<file path="src/rtl/pp_buf_pkg.sv">
// Shared types and elaboration helpers for the ping-pong block buffer.
package pp_buf_pkg;

    typedef enum logic {
        FREE = 1'b0,
        FULL = 1'b1
    } bank_state_t;

    localparam int NBANKS = 2;

    // One entry of the read return pipeline: which bank was read and whether
    // the address was inside the bank (out-of-range reads return zero).
    typedef struct packed {
        logic vld;
        logic bank;
        logic inr;
    } rd_tag_t;

    function automatic bit rd_latency_ok(input int lat);
        return (lat == 1) || (lat == 2);
    endfunction

endpackage

</file>
<file path="src/rtl/pp_block_buf_bank_ram.sv">
// One dual-port bank: synchronous write, registered read, optional second
// output register when two cycles of read latency are configured.
module bank_ram #(
    parameter int LINES         = 64,
    parameter int ADDRESS_WIDTH = 6,
    parameter int WORD_WIDTH    = 12,
    parameter int RD_LATENCY    = 1
) (
    input  logic                     clk,
    input  logic                     rst_n,
    input  logic                     we,
    input  logic [ADDRESS_WIDTH-1:0] waddr,
    input  logic [WORD_WIDTH-1:0]    wdata,
    input  logic                     re,
    input  logic [ADDRESS_WIDTH-1:0] raddr,
    output logic [WORD_WIDTH-1:0]    rdata
);

    logic [WORD_WIDTH-1:0] mem [LINES];
    logic [WORD_WIDTH-1:0] rd1_q;

    always_ff @(posedge clk) begin
        if (we) begin
            mem[waddr] <= wdata;
        end
    end

    // Output registers are reset so the top-level mux never sees X.
    always_ff @(posedge clk or negedge rst_n) begin
        if (!rst_n) begin
            rd1_q <= '0;
        end else if (re) begin
            rd1_q <= mem[raddr];
        end
    end

    if (RD_LATENCY == 2) begin : g_lat2
        logic [WORD_WIDTH-1:0] rd2_q;
        always_ff @(posedge clk or negedge rst_n) begin
            if (!rst_n) begin
                rd2_q <= '0;
            end else begin
                rd2_q <= rd1_q;
            end
        end
        assign rdata = rd2_q;
    end else begin : g_lat1
        assign rdata = rd1_q;
    end

endmodule

</file>
<file path="src/rtl/pp_block_buf.sv">
// Ping-pong block buffer: writer fills one bank while the reader randomly
// addresses the other; banks change hands through commit/release.
module pp_block_buf
    import pp_buf_pkg::*;
#(
    parameter int LINES         = 64,
    parameter int ADDRESS_WIDTH = 6,
    parameter int WORD_WIDTH    = 12,
    parameter int RD_LATENCY    = 1,
    parameter int AUTO_COMMIT   = 0
) (
    input  logic                     clk,
    input  logic                     rst_n,
    input  logic                     cs,
    input  logic                     wr,
    input  logic [ADDRESS_WIDTH-1:0] wr_add,
    input  logic [WORD_WIDTH-1:0]    wr_data,
    input  logic                     wr_last,
    output logic                     wr_ready,
    input  logic                     rd,
    input  logic [ADDRESS_WIDTH-1:0] rd_add,
    input  logic                     rd_last,
    output logic                     rd_avail,
    output logic [WORD_WIDTH-1:0]    rd_data,
    output logic                     rd_valid,
    output logic                     err_ovf,
    output logic                     err_unf,
    output logic                     wr_bank,
    output logic                     rd_bank
);

    if (!rd_latency_ok(RD_LATENCY)) begin : g_bad_latency
        $error("pp_block_buf: RD_LATENCY must be 1 or 2");
    end
    if (LINES > (2 ** ADDRESS_WIDTH)) begin : g_bad_lines
        $error("pp_block_buf: LINES exceeds address space");
    end

    localparam logic [ADDRESS_WIDTH:0]   LINES_W  = (ADDRESS_WIDTH + 1)'(LINES);
    localparam logic [ADDRESS_WIDTH-1:0] LAST_ADD = ADDRESS_WIDTH'(LINES - 1);

    bank_state_t [NBANKS-1:0] state_q, state_d;
    logic wr_bank_q, wr_bank_d;
    logic rd_bank_q, rd_bank_d;
    logic err_ovf_q, err_ovf_d;
    logic err_unf_q, err_unf_d;

    logic wr_in_range, rd_in_range;
    logic auto_last, commit, wr_acc;
    logic rd_acc, rd_release;

    assign wr_ready = (state_q[wr_bank_q] == FREE);
    assign rd_avail = (state_q[rd_bank_q] == FULL);

    assign wr_in_range = ({1'b0, wr_add} < LINES_W);
    assign rd_in_range = ({1'b0, rd_add} < LINES_W);

    assign auto_last  = (AUTO_COMMIT != 0) & wr & (wr_add == LAST_ADD);
    assign commit     = cs & wr_ready & (wr_last | auto_last);
    assign wr_acc     = cs & wr & wr_ready & wr_in_range;
    assign rd_acc     = cs & rd & rd_avail;
    assign rd_release = cs & rd_last & rd_avail;

    // Commit and release never target the same bank: the writer only holds
    // FREE banks and the reader only FULL ones.
    always_comb begin
        state_d   = state_q;
        wr_bank_d = wr_bank_q;
        rd_bank_d = rd_bank_q;
        err_ovf_d = err_ovf_q;
        err_unf_d = err_unf_q;
        if (commit) begin
            state_d[wr_bank_q] = FULL;
            wr_bank_d          = ~wr_bank_q;
        end
        if (rd_release) begin
            state_d[rd_bank_q] = FREE;
            rd_bank_d          = ~rd_bank_q;
        end
        if (cs && (wr || wr_last) && !wr_ready) begin
            err_ovf_d = 1'b1;
        end
        if (cs && (rd || rd_last) && !rd_avail) begin
            err_unf_d = 1'b1;
        end
    end

    always_ff @(posedge clk or negedge rst_n) begin
        if (!rst_n) begin
            for (int b = 0; b < NBANKS; b++) begin
                state_q[b] <= FREE;
            end
            wr_bank_q <= 1'b0;
            rd_bank_q <= 1'b0;
            err_ovf_q <= 1'b0;
            err_unf_q <= 1'b0;
        end else begin
            state_q   <= state_d;
            wr_bank_q <= wr_bank_d;
            rd_bank_q <= rd_bank_d;
            err_ovf_q <= err_ovf_d;
            err_unf_q <= err_unf_d;
        end
    end

    assign wr_bank = wr_bank_q;
    assign rd_bank = rd_bank_q;
    assign err_ovf = err_ovf_q;
    assign err_unf = err_unf_q;

    logic [NBANKS-1:0][WORD_WIDTH-1:0] bank_rdata;

    for (genvar b = 0; b < NBANKS; b++) begin : g_bank
        bank_ram #(
            .LINES         (LINES),
            .ADDRESS_WIDTH (ADDRESS_WIDTH),
            .WORD_WIDTH    (WORD_WIDTH),
            .RD_LATENCY    (RD_LATENCY)
        ) u_ram (
            .clk   (clk),
            .rst_n (rst_n),
            .we    (wr_acc && (wr_bank_q == 1'(b))),
            .waddr (wr_add),
            .wdata (wr_data),
            .re    (rd_acc && rd_in_range && (rd_bank_q == 1'(b))),
            .raddr (rd_add),
            .rdata (bank_rdata[b])
        );
    end

    // The tag pipeline remembers the source bank, so a read issued in the
    // release cycle still returns data from the bank just handed back.
    rd_tag_t [RD_LATENCY-1:0] vld_pipe;
    rd_tag_t                  rd_tag;
    rd_tag_t                  rd_tail;
    logic [WORD_WIDTH-1:0]    rd_word;
    logic [WORD_WIDTH-1:0]    rd_hold_q;

    assign rd_tag = '{vld: rd_acc, bank: rd_bank_q, inr: rd_in_range};

    always_ff @(posedge clk or negedge rst_n) begin
        if (!rst_n) begin
            vld_pipe <= '0;
        end else begin
            vld_pipe[0] <= rd_tag;
            for (int s = 1; s < RD_LATENCY; s++) begin
                vld_pipe[s] <= vld_pipe[s-1];
            end
        end
    end

    assign rd_tail  = vld_pipe[RD_LATENCY-1];
    assign rd_word  = rd_tail.inr ? bank_rdata[rd_tail.bank] : '0;
    assign rd_valid = rd_tail.vld;
    assign rd_data  = rd_tail.vld ? rd_word : rd_hold_q;

    always_ff @(posedge clk or negedge rst_n) begin
        if (!rst_n) begin
            rd_hold_q <= '0;
        end else if (rd_tail.vld) begin
            rd_hold_q <= rd_word;
        end
    end

endmodule

</file>
<file path="config.mk">
export PLATFORM = ihp-sg13g2
export DESIGN_NAME = pp_block_buf
export DESIGN_NICKNAME = d
export VERILOG_FILES = /design/src/rtl/pp_buf_pkg.sv /design/src/rtl/pp_block_buf_bank_ram.sv /design/src/rtl/pp_block_buf.sv
export SDC_FILE = /design/constraint.sdc
export NUM_CORES = 1
export LEC_CHECK = 0
export BUFFER_PORTS_ARGS = -buffer_cell sg13g2_buf_2
export CAP_MARGIN = 15
export CORE_ASPECT_RATIO = 0.5
export CORE_MARGIN = 22
export CORE_UTILIZATION = 56
export DETAILED_ROUTE_END_ITERATION = 16
export PLACE_DENSITY = 0.82
export SLEW_MARGIN = 20
export SYNTH_ARGS = -nofsm -noshare
export SYNTH_HDL_FRONTEND = slang
export SYNTH_SLANG_ARGS = --single-unit
export TNS_END_PERCENT = 20
</file>
<file path="constraint.sdc">
create_clock -name clk -period 1.6 [get_ports clk]
set_clock_uncertainty 0.1 [all_clocks]
set_input_delay 0.32 -clock clk [delete_from_list [all_inputs] [get_ports clk]]
set_output_delay 0.32 -clock clk [all_outputs]
set_load 0.1 [all_outputs]
</file>
After elaboration in Yosys (flattened, before gate mapping)
Memories as Yosys holds them, arrays and structs flattened. A register that Yosys moved wholly into a read port is not among the register bits.
Cells that the tools add are included.
{"block": "classes", "order_cmp": 5, "n_mux": 18, "n_bitwise": 14, "reduce_logical": 15}
{"cell": "12-bit 2-to-1 mux", "n": 4}
{"cell": "1-bit logical AND", "n": 10}
{"cell": "1-bit 2-to-1 mux", "n": 10}
{"cell": "1-bit bitwise AND", "n": 8}
{"cell": "1-bit by 2-bit < comparator with 1-bit output, second input constant", "n": 3}
{"cell": "2-bit 2-to-1 mux", "n": 2}
{"cell": "1-bit logical NOT", "n": 3}
{"cell": "1-bit inverter", "n": 3}
{"cell": "2-bit bitwise AND", "n": 1}
{"cell": "1-bit demux with 1-bit select", "n": 2}
{"cell": "1-bit >= comparator, second input constant", "n": 2}
{"cell": "1-bit logical OR", "n": 2}
{"cell": "2-bit inverter", "n": 1}
{"cell": "2-bit OR", "n": 1}
{"block": "totals", "reg_bits": 21, "ram_bits": 1536, "out_inout_bits": 19, "wordCells": 64, "n_memories": 2}
{"memory": "g_bank[0].u_ram.mem", "depth": 64, "width": 12, "rd": 1, "rd_clocked_by_memory_dff": 1, "write_ports": 1, "line": "pp_block_buf_bank_ram.sv:19", "text": "logic [WORD_WIDTH-1:0] mem [LINES];"}
{"memory": "g_bank[1].u_ram.mem", "depth": 64, "width": 12, "rd": 1, "rd_clocked_by_memory_dff": 1, "write_ports": 1, "line": "pp_block_buf_bank_ram.sv:19"}

Longest topological paths before layout
Gate-level depths: netlist (run 1).
{"block": "logic_depth", "ltp_word": 8, "mapped_depth": 11, "mapped_depth_nobuf": 6}

Hierarchy
A second synthesis (run 1) with hierarchy kept.
{"block": "hier_totals", "cells_unflattened": 4701, "area_unflattened_um2": 136443.1}
{"module": "bank_ram", "n_inst": 2, "cells_each": 2296, "area_each_um2": 67268.1, "seq_area_each_um2": 38211.3}
{"module": "pp_block_buf", "n_inst": 1, "cells_each": 109, "area_each_um2": 1906.9, "seq_area_each_um2": 1028.8}

Least setup slack after synthesis (run 1)
OpenSTA, ideal clock, no wires.
{"block": "synth_path", "path_type": "reg2reg", "from": "register vld_pipe (netlist bit rd_valid)", "to": "register rd_hold_q[1]", "setup_time_ns": 0.356, "arrival_time_ns": 1.629, "path_slack_ns": -0.485, "path_stages_with_launch": 5, "n_path_buf": 2, "period_less_slack_ns": 2.085, "cell_sequence": "dfrbpq_1 > buf_1 > nand2_1 > buf_1 > o21ai_1"}
{"block": "synth_between", "elab_chain_cells": 1}
{"element": "start: declaration", "line": "pp_block_buf.sv:133", "text": "rd_tag_t [RD_LATENCY-1:0] vld_pipe;"}
{"element": "start signal: indexed assignment", "line": "pp_block_buf.sv:147", "text": "vld_pipe[s] <= vld_pipe[s-1];"}
{"element": "12-bit 2-to-1 mux"}
{"element": "via rd_data[1]", "line": "pp_block_buf.sv:24", "text": "output logic [WORD_WIDTH-1:0] rd_data,"}
{"element": "end signal: assignment", "line": "pp_block_buf.sv:161", "text": "rd_hold_q <= rd_word;"}
{"element": "end: declaration", "line": "pp_block_buf.sv:137", "text": "logic [WORD_WIDTH-1:0] rd_hold_q;"}
The timed path passes the listed nets, and every way through them passes these cells.
A chain may end at the register's enable or synchronous reset.

Worst setup path after layout (run 1)
{"block": "layout_path", "from": "register vld_pipe (netlist bit rd_tail[1])", "to": "output rd_data[8]"}
{"block": "layout_between", "elab_chain_cells": 4}
{"element": "12-bit 2-to-1 mux (not written as such) (2 in a row)", "line": "pp_block_buf.sv:153", "text": "assign rd_word = rd_tail.inr ? bank_rdata[rd_tail.bank] : '0;"}
{"element": "12-bit 2-to-1 mux", "line": "pp_block_buf.sv:153"}
{"element": "12-bit 2-to-1 mux"}
{"element": "end: declaration", "line": "pp_block_buf.sv:24"}
No other way between the ends. The select of a mux whose other input is x is not followed.

==> flow_summary_export.csv, run 1 <==
group,metric,value,unit
outcome,status,"complete, but fails checks",
outcome,violations,"max-fanout violations, negative setup slack",
routing,drcViolationCount,0,
synth,netlist_area,0.134,mm^2
min_path,holdPathStages,2,
placement,place_ws,-522,ps
pwr,powerDensity,611,mW/mm^2
grt,grt_pass1_wl,438000,um
routing,routedWlPerCell,41.0,um
flow_run,cap_violations,0,
clock_network,clk_latency,460,ps
clock_network,cts_max_level,5,
sta,fmax,581,MHz
final_layout,nets,7447,
pwr,power,103000,uW
sta,worst_slew_pin_slew,489,ps
sta,drv_fanout,1,
final_layout,drive_above_1_share,15.7,%
final_layout,final_cell_mix,"1,595 x mux2_1, 1,573 x dfrbpq_1, 1,537 x tiehi, 486 x buf_1, 383 x mux4_1",
grt,antenna_found_initial,2,
clock_network,cts-buffers-inserted,247,
floorplan,die-area,0.288,mm^2
final_layout,fin_area,0.169,mm^2
setup_path,required,1180,ps
pwr,combPwrFrac,8.7,%
placement,portBuffers,49,
routing,vias,48300,
setup_path,worst-path-stages,6,
pwr,clockPowerShare,34.0,%
grt,grt_pass1_vias,50900,
pwr,ir_worst_vdd,22300,uV
setup_path,worstPathMaxFanout,7,
grt,grt_max_degree,17,
pwr,seqPwrFrac,57.3,%
synth,ys.flop_type,"dfrbpq_1",
sta,finalHoldViolCount,0,
placement,dp_hpwl,228000,um
floorplan,rows,91,
routing,routed_via_density,6.51,
floorplan,start_util,56.4,%
sta,relSlewSlack,80.5,%
min_path,holdCritPathClass,"input port to flop",
floorplan,die_w,737,um
setup_path,r2r_cells,8,
sta,finalCritPeriodShare,108,%
clock_network,cts_root_buf,"buf_16",
pwr,switchingPower,17700,uW
floorplan,ios,50,
setup_path,critPathMaxStageDelay,240,ps
synth,synth_cells,4913,
setup_path,path_buf_inv,3,
sta,finalSetupViolCount,16,
pwr,sw_frac_of_total,17.2,%
placement,placed_area,0.156,mm^2
sta,setup_ws,-120,ps
setup_path,cp-end-kind,"output pin",
final_layout,fin_util,70.7,%
routing,first_pass_iters,5,
synth,yosys_warnings,1,
pwr,p_leak,5.89,uW
routing,drtAntennaViolNets,0,
sta,holdWs,101,ps
clock_network,cts.sinks,1581,
floorplan,n_tap_cell,0,
clock_network,ctsLongestPathBuffers,4,
synth,avgSynthCellArea,27.4,um^2
routing,wl,304000,um
grt,grt-ovfl-total,0,
floorplan,coreArea,0.238,mm^2
setup_path,critPathKind,"flop to output pin",
sta,report.final.slew_viol_count,0,
clock_network,cts_tree,"built",
placement,finalWeightedCongestion,0.532,
synth,synth.distinct_cells,32,
setup_path,crit_slowest_cell,"dfrbpq_2",
setup_path,start_kind,"flop",
floorplan,die_y,391,um
final_layout,antenna_cells,0,
setup_path,arrival,1300,ps
sta,fin_crit,1720,ps
final_layout,syn_to_final_growth,25.3,%
grt,grt.total_usage,13.2,%
final_layout,mostFrequentLayoutCell,"mux2_1",
setup_path,path_cells,"buf_8, nor2b_2, a21oi_2, o21ai_1, buf_2, buf_16",
synth,seq_area_frac_synth,57.6,%
routing,drtIter0Drc,3129,
sta,rsz0062_at_grt,"true",
setup_path,crit_family,"buffers and inverters",
clock_network,path_clk_slew,30,ps
pwr,internal_power,85300,uW
synth,ys_seq_elements,1581,
[cell families (layout without fill, tap and decap cells)]
kind of cell | Yosys count | after routing | synth area share, %
other | 1 | 1537 | 0.00540
AOI/OAI and AO/OA | 231 | 231 | 1.69
DFF | 1581 | 1581 | 57.6
and+or+nand+nor | 564 | 564 | 3.71
muxes | 1978 | 1978 | 32.4
buffers and inverters | 558 | 1530 | 4.62
[area by class of cell]
cell class | instances | area (um^2)
Sequential cell | 1581 | 77500
Fill cell | 8845 | 69700
Multi-Input combinational cell | 2773 | 51000
Timing Repair Buffer | 1259 | 17400
Clock buffer | 254 | 11500
Tie cell | 1537 | 11200
Inverter | 17 | 98.0
[flip-flops by register name, indices dropped and copies added (netlist names)]
register and flops:
g_bank.u_ram.mem 1536, rd_hold_q 12, err_ovf 1, g_bank.u_ram.rdata 24
wr_bank 1, state_q 2, rd_bank 1, err_unf 1
rd_valid 1, rd_tail 2
[cell usage after synthesis, types with 3 or more instances]
cell type  count  area (um^2)
a221oi_1      21          305
nand2_2        4         43.5
nor4_1        16          174
inv_1         14         76.2
dfrbpq_1    1581        77500
buf_1        224         1630
buf_4        155         2250
buf_2        109          989
nand2_1      105          762
nor3_1        24          218
inv_2          3         21.8
buf_8         53         1250
or2_1         21          191
nand3_1       43          390
and2_1        17          154
nand4_1       16          174
mux4_1       383        14600
a21oi_1       44          399
a21o_1         3         38.1
o21ai_1      133         1210
a22oi_1       30          325
mux2_1      1595        28900
nor2_1       106          769
nor2_2        89          969
nor2b_1       23          209
nand2b_1      93          844
[per-stage QoR]
stage,std cells,setup TNS [ps]
6_report,7421,-1070
5_1_grt,7421,-2810
4_1_cts,7410,-1670
3_5_place_dp,7136,-157850
3_3_place_gp,7130,-121830
2_1_floorplan,6449,-4620
[power groups by stage]
| stage | combinational, uW | clock (uW) | sequential [uW] |
|---|---|---|---|
| final | 8930 | 35100 | 59000 |
| after global routing | 9360 | 36300 | 59200 |
| after CTS | 8620 | 34900 | 59000 |
| after detailed placement | 8190 | 0 | 59300 |
| after global placement | 8010 | 0 | 59200 |
| after floorplan | 5360 | 0 | 58800 |
[final timing paths]
check,slack (ps),end,startpoint
worst max-delay path,-120,rd_data[8],rd_tail[1]
worst min-delay path,100,g_bank[0].u_ram.mem[47][8],wr_data[8]
worst max register to register,40,g_bank[1].u_ram.mem[54][8],wr_bank
worst min register to register,210,err_unf,err_unf
max in group asynchronous,880,g_bank[0].u_ram.rdata[8],rst_n
min in group asynchronous,170,rd_tail[1],rst_n
[layer usage]
layer	vias up	wire (um)	track usage [%]	part of all wire, %
Metal4	98	14700	0.685	4.8
Metal3	1771	135000	21.4	44
Metal5	-	1620	0.0893	0.53
Metal2	23300	153000	31.4	50
Metal1	23100	-	-	-
[repair_timing]
action,in CTS,in global routing
pin swaps,14,6
hold buffers,4,0
hold endpoints to repair,5,0
endpoints found under the setup margin,187,152
gates resized for setup,51,21
setup buffers,16,11
(Power assumes the default switching activity.)
==> inputs of run 2 (changes only) <==
==> constraint.sdc (replaced) <==
create_clock -name clk -period 1.6 [get_ports clk]
set_clock_uncertainty 0.1 [all_clocks]
set_input_delay 0.32 -clock clk [delete_from_list [all_inputs] [get_ports clk]]
set_output_delay 0.32 -clock clk [all_outputs]
set_load 0.05 [all_outputs]
==> run 2 against run 1 <==
Compared with the run above: the run still ends with max-fanout violations, negative setup slack unresolved; fmax shrank 7.9%; global-route usage about the same; critical endpoint is now rd_hold_q[0]; worst hold slack better by 21 ps; flip-flop and latch count is the same; critical path type is now flop to flop; register-to-register slack worse by 310 ps; clock power about the same; die area is the same; sequential power about the same; core utilization down 0.22 points; largest power group unchanged; sequential share of layout area grew 0.15 points.
==> flow_summary_export.csv, run 2 (synthesized netlist as in run 1, its figures left out) <==
group,metric,value,unit
outcome,status,"complete, but fails checks",
outcome,violations,"max-fanout violations, negative setup slack",
final_layout,nets,7483,
sta,fmax,536,MHz
clock_network,path_clk_slew,30,ps
setup_path,start_kind,"flop",
grt,grt-ovfl-total,0,
sta,setup_ws,-267,ps
floorplan,coreArea,0.238,mm^2
sta,finalCritPeriodShare,117,%
pwr,powerDensity,611,mW/mm^2
placement,dp_hpwl,228000,um
floorplan,start_util,56.4,%
min_path,hold_start,"wr_data[8]",
setup_path,cp-end-kind,"flop",
routing,drtAntennaViolNets,0,
pwr,power,103000,uW
min_path,holdCritPathClass,"input port to flop",
final_layout,antenna_cells,0,
sta,finalHoldViolCount,0,
routing,first_pass_iters,5,
routing,wl,306000,um
grt,grt_pass1_wl,439000,um
clock_network,cts-buffers-inserted,247,
sta,relSlewSlack,81.4,%
clock_network,clk_latency,450,ps
grt,grt_max_degree,17,
setup_path,rr_startpoint,"rd_tail[1]",
sta,holdWs,122,ps
sta,fin_crit,1870,ps
placement,finalWeightedCongestion,0.537,
clock_network,cts_max_level,5,
placement,portBuffers,49,
clock_network,ctsLongestPathBuffers,4,
setup_path,r2r-end,"rd_hold_q[0]",
pwr,ir_worst_vdd,13500,uV
sta,worst_slew_pin_slew,465,ps
final_layout,final_cell_mix,"1,595 x mux2_1, 1,569 x dfrbpq_1, 1,537 x tiehi, 496 x buf_1, 383 x mux4_1",
final_layout,top_register,"g_bank.u_ram.mem",
routing,routed_via_density,6.53,
final_layout,syn_to_final_growth,24.9,%
pwr,p_leak,5.89,uW
sta,rsz0062_at_grt,"true",
final_layout,fin_util,70.5,%
min_path,min_to,"g_bank[0].u_ram.mem[1][8]",
final_layout,multi_input_area,0.0510,mm^2
final_layout,num-fill-cells,8939,
placement,place_inst,7136,
clock_network,cts_root_buf,"buf_16",
clock_network,cts.sinks,1581,
setup_path,worstPathMaxFanout,6,
sta,drv_fanout,1,
final_layout,mostFrequentLayoutCell,"mux2_1",
setup_path,arrival,2090,ps
final_layout,layout.cells.non_filler,7457,
floorplan,die_w,737,um
sta,finalSetupViolCount,23,
setup_path,r2r_setup_slack,-270,ps
min_path,holdPathStages,2,
routing,drcViolationCount,0,
final_layout,seq_area,0.0775,mm^2
setup_path,required,1820,ps
grt,grt.total_usage,13.2,%
floorplan,n_tap_cell,0,
sta,report.final.slew_viol_count,0,
final_layout,largest_reg_flops,1536,
routing,drtIter0Drc,3411,
setup_path,r2r_cells,17,
setup_path,critPathKind,"flop to flop",
grt,grt_pass1_vias,51300,
floorplan,die_y,391,um
clock_network,cts_tree,"built",
grt,antenna_found_initial,3,
routing,routedWlPerCell,41.1,um
routing,vias,48700,
floorplan,die-area,0.288,mm^2
floorplan,rows,91,
final_layout,drive_above_1_share,16.0,%
floorplan,ios,50,
flow_run,cap_violations,0,
run 2: changes by cell type in the layout (fill, tap and decap cells not counted), sizes merged:
cell / before / now
buf: 1509 / 1542
dlygate4sd3: 4 / 7
run 2: cell type report:
cell class | count | share of cell area [%]
Clock buffer | 254 | 6.84
Inverter | 17 | 0.0594
Multi-Input combinational cell | 2773 | 30.3
Sequential cell | 1581 | 46.1
Tie cell | 1537 | 6.64
Timing Repair Buffer | 1295 | 10.0
run 2: repair_timing:
action,CTS,global route
hold buffers,7,1
pin swaps,8,15
setup endpoints to repair,27,124
setup buffers,37,33
endpoints found under the hold margin,12,2
gates resized for setup,56,40
run 2: worst max-delay path, cell delays in order (launching register included):
cell      delay [ps]
dfrbpq_2         230
buf_1            100
buf_2             80
a21oi_2          100
o21ai_1          140
buf_1            100
buf_1             70
buf_1             80
buf_1             80
buf_1             80
buf_2             80
buf_2             70
buf_1             70
buf_1             80
buf_1             80
buf_1             70
buf_1             80
buf_1             70
run 2: stage by stage:
step                instance area [um^2]  worst slack (ps)  setup TNS [ps]
floorplan                         146000             -21.3           -41.2
finish                            168000              -267           -2240
global route                      168000              -297           -3700
detailed placement                156000              -914         -125030
global placement                  155000              -711          -96680
CTS                               168000              -136           -1780
run 2: routing by layer:
metal	routed length (um)	vias up	track usage (%)	part of all wire [%]
Metal5	1510	-	0.140	0.49
Metal4	16900	86	0.982	5.5
Metal3	134000	1861	21.2	44
Metal2	154000	23600	31.5	50
Metal1	-	23200	-	-
run 2: power breakdown:
group	internal [uW]	switching (uW)
sequential	57700	1390
clock	23000	12000
combinational	4400	4060
total	85100	17500
run 2: worst max path at each step:
stage               cells past startpoint  slack, ps                       end  startpoint
global placement                       11       -710  g_bank[1].u_ram.rdata[0]   rd_add[0]
global route                            6       -300                rd_data[6]  rd_tail[1]
floorplan                               8        -20  g_bank[1].u_ram.rdata[7]   rd_add[2]
finish                                 17       -270              rd_hold_q[0]  rd_tail[1]
detailed placement                     13       -910  g_bank[1].u_ram.rdata[0]   rd_add[2]
CTS                                     4       -140               rd_data[10]  rd_tail[1]
